`config.mk`:
```
export PLATFORM = asap7
export DESIGN_NAME = irtifa_birlestirici
export DESIGN_NICKNAME = d
export VERILOG_FILES = /design/src/rtl/irtifa_birlestirici.sv
export SDC_FILE = /design/constraint.sdc
export NUM_CORES = 1
export LEC_CHECK = 0
export ABC_AREA = 1
export ABC_CLOCK_PERIOD_IN_PS = 1220
export BUFFER_PORTS_ARGS = -buffer_cell BUFx2_ASAP7_75t_R
export CORE_ASPECT_RATIO = 1.25
export CORE_MARGIN = 0.5
export CORE_UTILIZATION = 39
export CORNER = TC
export CTS_CLUSTER_SIZE = 40
export DETAILED_ROUTE_END_ITERATION = 8
export PLACE_DENSITY = 0.68
export SLEW_MARGIN = 30
export SYNTH_ARGS = -nofsm -noshare
export SYNTH_HDL_FRONTEND = slang
export SYNTH_SLANG_ARGS = --single-unit
```
`constraint.sdc`:
```
# times in ps, capacitances in fF
create_clock -name clk -period 1220 [get_ports clk]
set_clock_uncertainty 10 [all_clocks]
set_input_delay 183 -clock clk [delete_from_list [all_inputs] [get_ports clk]]
set_output_delay 183 -clock clk [all_outputs]
set_load 2 [all_outputs]
```
`src/rtl/irtifa_birlestirici.sv`:
```
// irtifa_birlestirici: pairs GNSS and altimeter altitude samples, rejects
// pairs that disagree by more than MAX_FARK, and smooths agreeing pairs
// through a 2^ORT_LOG2-deep moving average.
//
// Ports:
//   clk                 rising-edge clock
//   rst_n               asynchronous active-low reset
//   gnss_i              GNSS altitude sample (unsigned)
//   gnss_gecerli_i      one-cycle strobe, gnss_i valid
//   altimetre_i         altimeter altitude sample (unsigned)
//   altimetre_gecerli_i one-cycle strobe, altimetre_i valid
//   irtifa_o            fused, averaged altitude, held between updates
//   irtifa_gecerli_o    one-cycle pulse when irtifa_o updates
//   sensor_hata_o       sticky disagreement fault (exit only via reset)
//   durum_o             FSM state: 0 TOPLA, 1 KARSILASTIR, 2 ORTALA, 3 HATA
module irtifa_birlestirici #(
  parameter int unsigned DATA_W     = 16,
  parameter int unsigned MAX_FARK   = 10,
  parameter int unsigned ORT_LOG2   = 2,
  parameter int unsigned HATA_ESIGI = 3
) (
  input  logic              clk,
  input  logic              rst_n,
  input  logic [DATA_W-1:0] gnss_i,
  input  logic              gnss_gecerli_i,
  input  logic [DATA_W-1:0] altimetre_i,
  input  logic              altimetre_gecerli_i,
  output logic [DATA_W-1:0] irtifa_o,
  output logic              irtifa_gecerli_o,
  output logic              sensor_hata_o,
  output logic [1:0]        durum_o
);

  typedef enum logic [1:0] {
    TOPLA       = 2'd0,
    KARSILASTIR = 2'd1,
    ORTALA      = 2'd2,
    HATA        = 2'd3
  } durum_t;

  localparam int unsigned PENCERE = 1 << ORT_LOG2;
  localparam int unsigned SAY_W   = $clog2(HATA_ESIGI + 1);
  localparam int unsigned TOP_W   = DATA_W + ORT_LOG2;
  localparam logic [ORT_LOG2:0] DOLU = (ORT_LOG2 + 1)'(PENCERE);

  durum_t              durum_q, durum_d;
  logic [DATA_W-1:0]   g_q, g_d, a_q, a_d;
  logic                g_bek_q, g_bek_d, a_bek_q, a_bek_d;
  logic [DATA_W-1:0]   pencere_q [PENCERE];
  logic [DATA_W-1:0]   pencere_d [PENCERE];
  logic [ORT_LOG2:0]   dolu_q, dolu_d;
  logic [SAY_W-1:0]    say_q, say_d;
  logic [DATA_W-1:0]   irtifa_q, irtifa_d;
  logic                gecerli_q, gecerli_d;

  logic [DATA_W:0]     fark;
  logic [DATA_W-1:0]   ort;
  logic [TOP_W-1:0]    toplam;

  // Pair arithmetic is done one bit wider so |g-a| and g+a never wrap.
  always_comb begin
    if (g_q >= a_q) fark = {1'b0, g_q} - {1'b0, a_q};
    else            fark = {1'b0, a_q} - {1'b0, g_q};
    ort    = DATA_W'(({1'b0, g_q} + {1'b0, a_q}) >> 1);
    toplam = '0;
    for (int unsigned i = 0; i < PENCERE; i++) begin
      toplam = toplam + TOP_W'(pencere_q[i]);
    end
  end

  always_comb begin
    durum_d   = durum_q;
    g_d       = g_q;
    a_d       = a_q;
    g_bek_d   = g_bek_q;
    a_bek_d   = a_bek_q;
    pencere_d = pencere_q;
    dolu_d    = dolu_q;
    say_d     = say_q;
    irtifa_d  = irtifa_q;
    gecerli_d = 1'b0;

    unique case (durum_q)
      TOPLA: begin
        if (g_bek_q && a_bek_q) durum_d = KARSILASTIR;
      end
      KARSILASTIR: begin
        g_bek_d = 1'b0;
        a_bek_d = 1'b0;
        if (fark <= (DATA_W + 1)'(MAX_FARK)) begin
          pencere_d[0] = ort;
          for (int unsigned i = 1; i < PENCERE; i++) begin
            pencere_d[i] = pencere_q[i-1];
          end
          if (dolu_q != DOLU) dolu_d = dolu_q + 1'b1;
          say_d   = '0;
          durum_d = ORTALA;
        end else begin
          say_d = say_q + 1'b1;
          if (say_d == SAY_W'(HATA_ESIGI)) durum_d = HATA;
          else                             durum_d = TOPLA;
        end
      end
      ORTALA: begin
        if (dolu_q == DOLU) begin
          irtifa_d  = DATA_W'(toplam >> ORT_LOG2);
          gecerli_d = 1'b1;
        end
        durum_d = TOPLA;
      end
      HATA: begin
        durum_d = HATA;
      end
      default: durum_d = TOPLA;
    endcase

    // Capture runs after the state logic so a strobe on the clearing edge
    // re-sets its pending flag and keeps the new sample.
    if (gnss_gecerli_i) begin
      g_d     = gnss_i;
      g_bek_d = 1'b1;
    end
    if (altimetre_gecerli_i) begin
      a_d     = altimetre_i;
      a_bek_d = 1'b1;
    end
  end

  always_ff @(posedge clk or negedge rst_n) begin
    if (!rst_n) begin
      durum_q   <= TOPLA;
      g_q       <= '0;
      a_q       <= '0;
      g_bek_q   <= 1'b0;
      a_bek_q   <= 1'b0;
      for (int unsigned i = 0; i < PENCERE; i++) pencere_q[i] <= '0;
      dolu_q    <= '0;
      say_q     <= '0;
      irtifa_q  <= '0;
      gecerli_q <= 1'b0;
    end else begin
      durum_q   <= durum_d;
      g_q       <= g_d;
      a_q       <= a_d;
      g_bek_q   <= g_bek_d;
      a_bek_q   <= a_bek_d;
      pencere_q <= pencere_d;
      dolu_q    <= dolu_d;
      say_q     <= say_d;
      irtifa_q  <= irtifa_d;
      gecerli_q <= gecerli_d;
    end
  end

  assign irtifa_o         = irtifa_q;
  assign irtifa_gecerli_o = gecerli_q;
  assign sensor_hata_o    = (durum_q == HATA);
  assign durum_o          = durum_q;

endmodule

```
# Word-level counts from Yosys, hierarchy flattened
# Cells that the tools add are included.
[classes]
n_addsub = 8
n_lt_le_gt_ge = 2
n_eq_ne = 7
muxes = 11
n_reduce_logical = 7
[ops]
columns = ["op", "count"]
rows = [
  ["$add 16x16->17", 2],
  ["$sub 16x16->17", 2],
  ["$add 17x16->18", 1],
  ["$add 18x16->18", 1],
  ["$le 17x4->1 const B", 1],
  ["$mux 17", 1],
  ["$ge 16x16->1", 1],
  ["$mux 2", 4],
  ["$pmux 2 s4", 1],
  ["$eq 2x2->1 const B", 3],
  ["$mux 1", 5],
  ["$reduce_and 2->1", 2],
  ["$reduce_bool 2->1", 2],
  ["$add 3x1->3 const B", 1],
  ["$eq 3x3->1 const B", 1],
  ["$ne 3x3->1 const B", 1],
  ["$reduce_and 3->1", 1],
  ["$add 2x1->2 const B", 1],
  ["$eq 2x1->1 const B", 1],
  ["$logic_not 2->1", 1],
  ["$ne 2x2->1 const B", 1],
  ["$logic_and 1x1->1", 1],
]
[totals]
register_bits = 122
word_cells = 48

# Depth between registers and ports, before layout
# Gate-level depths: netlist (run 1).
[depth]
ltp_word = 5
mapped_depth = 19
ltp_nobuf = 18

# Least setup slack after synthesis (run 1)
# Ideal clock, no wire load.
[synth_path]
path_type = "register to register"
from = "reg a_q[1]"
to = "reg pencere_q[36] (netlist name)"
setup_time_ps = 28.6
arrival_time_ps = 508.3
required_ps = 1181.4
path_slack_ps = 673.2
path_stages_with_launch = 18
synth_period_minus_slack_ps = 546.8
cell_sequence = "DFFASRHQNx1 -> INVx1 -> FAx1 -> INVx1 -> OAI21x1 -> AOI21x1 -> OAI21x1 -> BUFx3 -> OAI21x1 -> NAND2x1 -> NAND2x1 -> AOI21x1 -> NAND3x1 -> NOR2x2 -> NAND2x2 -> BUFx6f -> BUFx6f -> OAI21x1"
[synth_via]
elab_chain_cells = 4
elab_cells_between_ends = 6
cone_classes = "2 x add/sub; 2 x order compare; 1 x mux; 1 x reduce/logical"
[synth_lines]
columns = ["item", "line_no", "source"]
rows = [
  ["start: declaration", "47", "logic [DATA_W-1:0] g_q, g_d, a_q, a_d;"],
  ["start signal: assignment", "133", "a_q <= '0;"],
  ["start signal: assignment", "144", "a_q <= a_d;"],
  ["$sub 16x16->17, or another cell as far along", "63", "else fark = {1'b0, a_q} - {1'b0, g_q};"],
  ["$mux 17 *", "62", "if (g_q >= a_q) fark = {1'b0, g_q} - {1'b0, a_q};"],
  ["$le 17x4->1 *", "90", "if (fark <= (DATA_W + 1)'(MAX_FARK)) begin"],
  ["$reduce_and 2->1 (no line) *", "-", ""],
  ["end signal: assignment", "147", "pencere_q <= pencere_d;"],
  ["end: declaration", "49", "logic [DATA_W-1:0] pencere_q [PENCERE];"],
]
# Mark *: on every way between the ends. The rest lies on a longest branch, timed or not.
# A chain may end at the register's enable or synchronous reset.

# Worst setup path after layout (run 1)
[layout_path]
from = "reg a_q[1]"
to = "reg pencere_q[61] (netlist name)"
[layout_via]
elab_chain_cells = 4
elab_cells_between_ends = 7
cone_classes = "3 x add/sub; 2 x order compare; 1 x mux; 1 x reduce/logical"
[layout_lines]
columns = ["item", "line_no"]
rows = [
  ["$sub 16x16->17, or another cell as far along", "63"],
  ["$mux 17", "62"],
  ["$le 17x4->1", "90"],
  ["$reduce_and 2->1 (no line)", "-"],
]
# Parallel ways exist; a longest one is shown, timed or not.

==> reports/results.tsv, run 1 <==
stage	metric	value	unit
run_status	status	complete, no violations	
cells_and_area	Area Overhead vs Synth	11.73	%
cells_and_area	fill count	1948	
clocking	CTS tree	done	
routing	via count	9263	
routing	number of detailed-route iterations in the first pass	4	
synth	Synth Register Bits	122	
synth	top_reg_cell synth	DFFASRHQNx1	
critical_path	Worst path max stage delay	95	ps
synth	post-synthesis simple-gate area fraction	0.2299	
clocking	CTS sink cnt	122	
sta	Setup-failing EPs final	0	
floorplanning	Die H	22.75	um
global_routing	total grt overflow	0	
synth	asr flop ratio synth	1.000	
clocking	post-cts resize count	0	
synth	Syn. warnings	1	
power	part of the power in registers	0.221	
cells_and_area	Design Area, Final	164.9	um^2
power	P_int	0.2522	mW
critical_path	Crit path top cell by count	NOR2x1	
power	Sw Share	0.3953	
clocking	clk root buf	BUFx8	
hold_path	min-delay worst type	flop to flop	
synth	post-synthesis xor/xnor area fraction	0.08151	
floorplanning	Die Width	18.40	um
synth	Yosys top cell area share	0.3134	
sta	final setup TNS	0	ps
sta	Rel. slew slack	0.3347	
critical_path	WP data arrival	873	ps
routing	Post-Route WL	2.411	mm
power	clock network fraction of design power	0.413	
cells_and_area	fin util	0.4403	
routing	Routed WL per cell	1.618	um
synth	most frequent cells after synthesis	197 x INVx1, 161 x NOR2x1, 141 x NAND2x1	
sta	Tcrit/Tclk final	0.6779	
power	Comb power frac	0.366	
place	Cells after DPL	1457	
synth	synthesized netlist cell count	1173	
sta	Worst-Margin Slew	212.9	ps
synth	Yosys top cell by area	DFFASRHQNx1	
cells_and_area	layout cell share with drive strength beyond 1	0.1632	
cells_and_area	Multi-input gate area	87.44	um^2
sta	f_max	1209	MHz
power	P_leak	121.1	nW
cells_and_area	Post-Layout Cell Count	1490	
floorplanning	die area	418.5	um^2
critical_path	Worst setup EP type	flop	
routing	post-route ant nets	0	
clocking	setup bufs post-CTS	0	
power	power density over cell area	2531	nW/um^2
clocking	hold_buf cts	0	
cells_and_area	storage element area	46.25	um^2
cells_and_area	nets@finish	1389	
synth	adder-cell share of the synthesized area	0.05019	
synth	Mapped Area	147.6	um^2
critical_path	Setup CP Type	flop to flop	
floorplanning	site row count	80	
place	port bufs	55	
synth	Cell variety after synth	31	
global_routing	vias in the first global route	8879	
clocking	H-tree depth	4	
clocking	clk buf depth	2	
sta	unrepaired setup endpoints after global routing	no	
clocking	total CTS buffers	17	
floorplanning	core area	374.4	um^2
flow_run	Max Cap Viol	0	
floorplanning	starting density of the core	0.3941	
sta	Period minus WS final	827.0	ps
sta	Slew Viols, Final	0	
clocking	clock-pin slew on the worst setup and hold paths	12	ps
critical_path	CP Launch Type	flop	
place	DP Area	156.7	um^2
power	worst vdd ir	1.315	mV
global_routing	first-pass GRT wire length	4.145	mm
place	routability cong.	0.5800	
critical_path	CP max stage cell	NAND2x2	
routing	post-route DRC violation count	0	
place	dpl hpwl	1.934	mm
synth	Area contributors post-synth	DFFASRHQNx1 31%, NOR2x1 9.5%, OAI21x1 9.4%	
synth	count leader, synth	INVx1	
synth	Mean Syn Cell Area	0.1258	um^2
synth	largest family of logic cells by synthesized area	compound AO/OA/AOI/OAI gates	
synth	compound-gate portion of the synthesized area	0.2309	
synth	Seq/Total Area, Yosys	0.3134	
power	P_sw	0.1650	mW
floorplanning	Ports	56	
critical_path	worst path cell trace	INVx1, FAx1, INVx1, OAI21x1, AOI21x1, OAI21x1, NOR2x1, NOR2x1, NAND2x1, NAND2x1, NOR2x1, NAND3x1, NOR2x2, NAND2x2, BUFx6f, NOR2x1, NOR2x1	
cells_and_area	ANT cells	0	
global_routing	pin count of the biggest net entering global routing	90	
critical_path	CP required	1266	ps
critical_path	Critical Path Fanout Max	89	
clocking	Clk Latency, worst-skew pair	82	ps
routing	initial DRC count	170	
sta	Hold Vio Cnt, Final	0	
routing	Via density	6.217	
global_routing	total track usage	0.07542	
[worst max-delay path: cells and delay by family, from the launching register on]
kind / cells / cell delay [ps]
DFF: 1 / 82
and+or+nand+nor: 10 / 302
buffers and inverters: 3 / 171
adders and majority gates: 1 / 47
AOI/OAI and AO/OA: 3 / 148
[flip-flops by register name (all words and copies together), names as in the netlist]
register and flops:
a_bek_q 1, a_q 16, dolu_q 3, durum_o 2
g_bek_q 1, g_q 16, irtifa_gecerli_o 1, irtifa_o 16
pencere_q 64, say_q 2
[per-layer routing]
metal  vias to the layer above  GRT usage  routed length, um
M5                           0    0.01560                 43
M3                         305     0.1635               1309
M6                           0          0                  0
M7                           -          0                  0
M2                        5173     0.1684                925
M4                          40    0.01855                134
M1                        3745          -                  -
[logic make-up after synthesis]
group	Yosys count
compound gates	315
xor+xnor	75
fa+ha+maj	37
buf+inv	253
flops	122
other cells	1
simple gates	370
[final cells by class]
class,count,area share
multi-input cells,797,0.5303
flip-flops and latches,122,0.2805
inverters,197,0.05226
clock buffers,21,0.03714
tie cells,122,0.03237
repair buffers,61,0.03077
well taps,160,0.02830
clock inverters,10,0.008313
[cell usage in the layout, fill, tap and decap left out, types with 2 or more instances in the layout]
cell	n
OA21x2	11
NOR2x1	161
BUFx16f	18
MAJx2	2
INVx4	3
INVx1	197
AO22x1	2
XNOR2x2	20
AOI22x1	2
NAND3x1	12
BUFx10	4
OR3x1	4
BUFx2	54
NAND2x1	141
AND3x1	9
OAI21x1	119
XOR2x2	55
CKINVDCx5p33	2
AOI21x1	77
NAND2x2	3
AO21x1	96
DFFASRHQNx1	122
INVx5	2
NOR3x1	6
AO221x1	7
AND2x2	27
FAx1	35
INVx3	2
OR2x2	5
TIEHIx1	122
BUFx3	4
[power by group through the flow]
stage	combinational [mW]	sequential, mW	clock (mW)
detailed placement	0.152	0.0937	0
CTS	0.153	0.0923	0.174
global placement	0.151	0.0935	0
floorplan	0.144	0.0869	0
global route	0.161	0.0929	0.179
finish	0.153	0.0921	0.173
[stage by stage]
stage / hold slack (ps) / setup WS [ps] / power [mW]
final: 40.78 / 393.0 / 0.4173
after global routing: 40.98 / 340.9 / 0.4322
after CTS: 40.55 / 393.3 / 0.4193
after detailed placement: 45.87 / 402.0 / 0.2461
after global placement: 45.22 / 427.0 / 0.2449
after floorplan: 44.78 / 673.2 / 0.2304
[worst paths after layout]
kind	end	slack, ps	start	cells after the start
min in group asynchronous	a_q[2]	92	rst_n	1
max reg2reg	pencere_q[61]	393	a_q[1]	17
max	pencere_q[61]	393	a_q[1]	17
min reg2reg	pencere_q[20]	41	pencere_q[36]	1
max in group asynchronous	pencere_q[50]	926	rst_n	3
min	pencere_q[20]	41	pencere_q[36]	1
Note: power is estimated with default switching activity, not from simulation.
==> run 2, diff against run 1 <==
--- a/config.mk
+++ b/config.mk
@@ -6,7 +6,7 @@
 export NUM_CORES = 1
 export LEC_CHECK = 0
 export ABC_AREA = 1
-export ABC_CLOCK_PERIOD_IN_PS = 1220
+export ABC_CLOCK_PERIOD_IN_PS = 840
 export BUFFER_PORTS_ARGS = -buffer_cell BUFx2_ASAP7_75t_R
 export CORE_ASPECT_RATIO = 1.25
 export CORE_MARGIN = 0.5
==> constraint.sdc (replaced) <==
# times in ps, capacitances in fF
create_clock -name clk -period 840 [get_ports clk]
set_clock_uncertainty 10 [all_clocks]
set_input_delay 126 -clock clk [delete_from_list [all_inputs] [get_ports clk]]
set_output_delay 126 -clock clk [all_outputs]
set_load 2 [all_outputs]
==> run 2 against run 1 <==
  * Core utilization up 0.23 points
  * Clock power up 42%
  * Global-route usage barely moved
  * Cell area increased by 0.53%
  * Count of clock-buffer cells in the layout decreased by 4
  * Register-to-register slack got worse by 270 ps
  * Largest power group unchanged
  * Critical path type unchanged
  * Flip-flop and latch count is the same
==> reports/results.tsv, run 2 (synthesized netlist as in run 1, its figures left out) <==
stage	metric	value	unit	change
global_routing	total grt overflow	0		unchanged
global_routing	vias in the first global route	8811		-0.77%
clocking	hold_buf cts	0		unchanged
cells_and_area	most common cell after layout, fill and taps aside	INVx1		
hold_path	Worst Hold Launch	pencere_q[41]		
sta	Period minus WS final	712.7	ps	-114.3 ps
critical_path	WP data arrival	754	ps	-118 ps
floorplanning	Die Width	18.40	um	unchanged
cells_and_area	max reg flops	64		unchanged
critical_path	CP max stage cell	DFFASRHQNx1		
clocking	clk root buf	BUFx8		
clocking	clk buf depth	2		unchanged
cells_and_area	Design Area, Final	165.7	um^2	+0.53%
cells_and_area	ANT cells	0		unchanged
critical_path	Worst path max stage delay	85	ps	-10 ps
cells_and_area	layout cell share with drive strength beyond 1	0.1644		+0.001257
cells_and_area	Post-Layout Cell Count	1492		+0.13%
global_routing	pin count of the biggest net entering global routing	123		+37%
cells_and_area	Multi-input gate area	87.44	um^2	unchanged
critical_path	CP Launch Type	flop		
hold_path	min-delay worst type	flop to flop		
sta	Slew Viols, Final	0		unchanged
place	dpl hpwl	1.916	mm	-0.96%
critical_path	Worst setup EP type	flop		
floorplanning	Die H	22.75	um	unchanged
place	port bufs	55		unchanged
clocking	CTS sink cnt	122		unchanged
floorplanning	site row count	80		unchanged
routing	Routed WL per cell	1.623	um	+0.32%
critical_path	Reg2Reg Launch Point	g_q[12]		
place	DP Area	156.9	um^2	+0.13%
clocking	setup bufs post-CTS	0		unchanged
floorplanning	starting density of the core	0.3941		unchanged
critical_path	Crit path top cell by count	NAND2x1		
cells_and_area	Biggest register	pencere_q		
clocking	clock-pin slew on the worst setup and hold paths	13	ps	about the same
routing	initial DRC count	171		+0.59%
floorplanning	die area	418.5	um^2	unchanged
clocking	total CTS buffers	17		unchanged
critical_path	worst path cell trace	XOR2x2, INVx1, NAND2x1, NOR2x1, NAND2x2, INVx1, AOI21x1, BUFx3, OR2x2, NAND2x1, NAND2x1, OAI21x1, NAND3x1, NOR2x2, NAND2x2, BUFx3, NOR2x1, AOI21x1		
critical_path	Setup CP Type	flop to flop		
cells_and_area	Area Overhead vs Synth	12.32	%	
place	pre-CTS WS	137.8	ps	-264.2 ps
global_routing	first-pass GRT wire length	4.123	mm	-0.53%
power	Power Total	0.6007	mW	+44%
routing	Via density	6.209		-0.12%
critical_path	Worst Setup SP	g_q[12]		
cells_and_area	storage element area	46.25	um^2	unchanged
routing	post-route DRC violation count	0		unchanged
floorplanning	Ports	56		unchanged
sta	f_max	1403	MHz	+16%
power	power density over cell area	3624	nW/um^2	+43%
place	routability cong.	0.5718		-1.4%
clocking	CTS tree	done		
power	worst vdd ir	2.075	mV	+58%
global_routing	total track usage	0.07508		-0.0003402
sta	Rel. slew slack	0.4496		+0.1149
flow_run	Max Cap Viol	0		unchanged
critical_path	CP top delay family	simple AND/OR/NAND/NOR gates		
place	Cells after DPL	1458		+0.069%
sta	final setup TNS	0	ps	unchanged
cells_and_area	fin util	0.4427		+0.002336
critical_path	CP required	882	ps	-384 ps
clocking	post-cts resize count	0		unchanged
sta	unrepaired setup endpoints after global routing	no		
cells_and_area	commonest cells after routing, fill and taps aside	197 x INVx1, 161 x NOR2x1, 141 x NAND2x1		
critical_path	Critical Path Fanout Max	43		-52%
sta	Hold Vio Cnt, Final	0		unchanged
sta	Tcrit/Tclk final	0.8484		+0.1705
sta	Worst-Margin Slew	176.1	ps	-36.77 ps
sta	final setup margin	127.3	ps	-265.7 ps
sta	Setup-failing EPs final	0		unchanged
routing	number of detailed-route iterations in the first pass	3		-1
routing	Post-Route WL	2.422	mm	+0.46%
clocking	H-tree depth	4		unchanged
routing	via count	9264		+0.011%
floorplanning	core area	374.4	um^2	unchanged
critical_path	WP buf/inv	4		+1
sta	Fin Hold WS	38.88	ps	-1.899 ps
cells_and_area	nets@finish	1390		+0.072%
run_status	status	complete, no violations		
power	P_leak	121.7	nW	+0.49%
routing	post-route ant nets	0		unchanged
clocking	Clk Latency, worst-skew pair	81	ps	about the same
cells_and_area	fill count	1905		-2.2%
[run 2: changes by cell type in the layout (fill, tap and decap cells not counted), sizes merged]
cell and change:
BUF -3, CKINVDC +3, INV +2
[run 2: cell type report]
class,count,share of cell area
tie,122,0.03220
inverter,197,0.05199
tap,160,0.02815
clock buffer,17,0.03202
sequential,122,0.2790
timing repair buffer,62,0.03325
multi-input combinational,797,0.5275
clock inverter,15,0.01583
[run 2: report_power, final]
group	total, mW	internal (mW)	leakage [nW]	switching (mW)
combinational	0.221	0.0873	92.8	0.134
sequential	0.134	0.119	18.4	0.0147
clock	0.246	0.146	10.5	0.0998
[run 2: worst paths after layout]
kind	endpoint	slack, ps	cells past startpoint
hold / removal	pencere_q[25]	39	1
hold reg to reg	pencere_q[25]	39	1
setup reg to reg	pencere_q[51]	127	18
min in group asynchronous	a_q[2]	48	2
setup / recovery	pencere_q[51]	127	18
max in group asynchronous	irtifa_o[3]	629	4
[run 2: per-layer routing]
metal	routed length, um	track usage
M7	0	0
M6	0	0
M5	39	0.01550
M4	130	0.01725
M3	1314	0.1638
M2	938	0.1676
==> run 3, diff against run 2 <==
--- a/config.mk
+++ b/config.mk
@@ -6,7 +6,7 @@
 export NUM_CORES = 1
 export LEC_CHECK = 0
 export ABC_AREA = 1
-export ABC_CLOCK_PERIOD_IN_PS = 840
+export ABC_CLOCK_PERIOD_IN_PS = 680
 export BUFFER_PORTS_ARGS = -buffer_cell BUFx2_ASAP7_75t_R
 export CORE_ASPECT_RATIO = 1.25
 export CORE_MARGIN = 0.5
==> constraint.sdc (replaced) <==
# times in ps, capacitances in fF
create_clock -name clk -period 680 [get_ports clk]
set_clock_uncertainty 10 [all_clocks]
set_input_delay 102 -clock clk [delete_from_list [all_inputs] [get_ports clk]]
set_output_delay 102 -clock clk [all_outputs]
set_load 2 [all_outputs]
==> run 3 against run 2 <==
  * Register-to-register slack got worse by 95 ps
  * Largest cell class unchanged
  * Sequential share of layout area about the same
  * Highest routed layer unchanged
  * Critical path type unchanged
  * Flip-flop and latch count unchanged
  * Clock power increased by 23%
  * Core utilization about the same
==> reports/results.tsv, run 3 (synthesized netlist as in run 1, its figures left out) <==
stage	metric	value	unit	change
power	worst vdd ir	2.392	mV	+15%
critical_path	CP max stage cell	DFFASRHQNx1		
clocking	hold_buf cts	0		unchanged
cells_and_area	Biggest register	pencere_q		
power	P_leak	121.3	nW	-0.32%
clocking	Clk Latency, worst-skew pair	79	ps	-2 ps
critical_path	CP top delay family	simple AND/OR/NAND/NOR gates		
routing	Via density	6.178		-0.50%
clocking	clk buf depth	2		unchanged
routing	post-route ant nets	0		unchanged
global_routing	pin count of the biggest net entering global routing	96		-22%
sta	Slew Viols, Final	0		unchanged
floorplanning	core area	374.4	um^2	unchanged
place	dpl hpwl	1.973	mm	+3.0%
sta	Worst-Margin Slew	214.0	ps	+37.87 ps
sta	Hold Vio Cnt, Final	0		unchanged
routing	M4 routed WL	113	um	-13%
power	power density over cell area	4478	nW/um^2	+24%
routing	initial DRC count	211		+23%
routing	via count	9261		-0.032%
routing	post-route DRC violation count	0		unchanged
critical_path	CP Launch Type	flop		
sta	Setup-failing EPs final	0		unchanged
sta	final setup TNS	0	ps	unchanged
place	routability cong.	0.5939		+3.9%
floorplanning	site row count	80		unchanged
clocking	CTS tree	done		
cells_and_area	ANT cells	0		unchanged
routing	max layer used	M5		
clocking	post-cts resize count	0		unchanged
sta	unrepaired setup endpoints after global routing	no		
clocking	CTS sink cnt	122		unchanged
sta	Rel. slew slack	0.3313		-0.1183
critical_path	Critical Path Fanout Max	53		+23%
routing	Routed WL per cell	1.606	um	-1.1%
clocking	total CTS buffers	17		unchanged
routing	M2 WL	919	um	-2.0%
global_routing	vias in the first global route	8985		+2.0%
floorplanning	Ports	56		unchanged
flow_run	Max Cap Viol	0		unchanged
sta	Tcrit/Tclk final	0.9531		+0.1046
global_routing	first-pass GRT wire length	4.146	mm	+0.56%
cells_and_area	commonest cells after routing, fill and taps aside	197 x INVx1, 161 x NOR2x1, 141 x NAND2x1		
global_routing	total grt overflow	0		unchanged
run_status	status	complete, no violations		
hold_path	min-delay worst type	input port to asynchronous set/reset pin		
critical_path	worst path cell trace	XOR2x2, NOR2x1, AOI21x1, OAI21x1, AOI21x1, NAND2x1, INVx1, OAI21x1, NAND2x1, NOR2x1, NAND3x1, NOR2x2, NAND2x2, BUFx6f, NAND2x1, OAI21x1		
global_routing	total track usage	0.07541		+0.0003301
routing	Post-Route WL	2.407	mm	-0.62%
cells_and_area	most common cell after layout, fill and taps aside	INVx1		
routing	number of detailed-route iterations in the first pass	4		+1
cells_and_area	nets@finish	1397		+0.50%
critical_path	Worst setup EP type	flop		
place	port bufs	55		unchanged
floorplanning	Die Width	18.40	um	unchanged
clocking	H-tree depth	4		unchanged
floorplanning	starting density of the core	0.3941		unchanged
critical_path	Setup CP Type	flop to flop		
cells_and_area	max reg flops	64		unchanged
cells_and_area	Area Overhead vs Synth	12.26	%	about the same
critical_path	WP data arrival	689	ps	-65 ps
sta	Period minus WS final	648.1	ps	-64.60 ps
critical_path	Worst path max stage delay	89	ps	+4 ps
cells_and_area	fin util	0.4424		about the same
clocking	clock-pin slew on the worst setup and hold paths	14	ps	about the same
critical_path	WP buf/inv	2		-2
cells_and_area	layout cell share with drive strength beyond 1	0.1688		+0.004368
clocking	setup bufs post-CTS	0		unchanged
critical_path	CP required	721	ps	-160 ps
routing	WL M3	1.322	mm	+0.61%
floorplanning	die area	418.5	um^2	unchanged
cells_and_area	fill count	1918		+0.68%
sta	f_max	1543	MHz	+10%
floorplanning	Die H	22.75	um	unchanged
clocking	clk root buf	BUFx8		
[run 3: metal layers]
| layer | global-route usage | vias to the layer above |
|---|---|---|
| M1 | - | 3761 |
| M2 | 0.1637 | 5168 |
| M3 | 0.1671 | 285 |
| M4 | 0.01548 | 47 |
| M5 | 0.01913 | 0 |
| M6 | 0 | 0 |
| M7 | 0 | - |
[run 3: path summary, 6_finish.rpt]
check | start | endpoint | slack, ps | depth (start not counted)
worst max-delay path | a_q[11] | pencere_q[60] | 32 | 16
worst min register to register | pencere_q[62] | pencere_q[46] | 40 | 1
min in group clk | altimetre_i[3] | a_q[3] | 32 | 2
worst min-delay path | rst_n | a_q[2] | 18 | 1
max in group asynchronous | rst_n | pencere_q[43] | 504 | 2
worst max register to register | a_q[11] | pencere_q[60] | 32 | 16
[run 3: where the power goes]
group,internal [mW],total [mW],leakage [nW],switching (mW)
sequential,0.147,0.164,18.4,0.0166
clock,0.180,0.302,10.5,0.122
combinational,0.109,0.277,92.4,0.168
[run 3: stage by stage]
step / cell area [um^2] / std cells / total power [mW] / setup WS (ps) / hold slack (ps)
CTS: 165.7 / 1499 / 0.7483 / 32.70 / 17.91
floorplan: 152.9 / 1294 / 0.4133 / 133.2 / 44.78
global placement: 157.7 / 1467 / 0.4420 / 42.09 / 45.18
finish: 165.7 / 1499 / 0.7418 / 31.92 / 18.00
global route: 165.7 / 1499 / 0.7699 / 6.824 / 15.94
detailed placement: 157.7 / 1467 / 0.4438 / 39.54 / 46.31
[run 3: final cells by class]
cell class                      instances  area (um^2)  area share
Clock buffer                           17        5.307     0.03204
Tap cell                              160        4.666     0.02816
Tie cell                              122        5.336     0.03221
Sequential cell                       122        46.25      0.2792
Multi-Input combinational cell        797        87.44      0.5278
Clock inverter                         15        2.624     0.01584
Inverter                              197        8.617     0.05202
Timing Repair Buffer                   69        5.424     0.03274
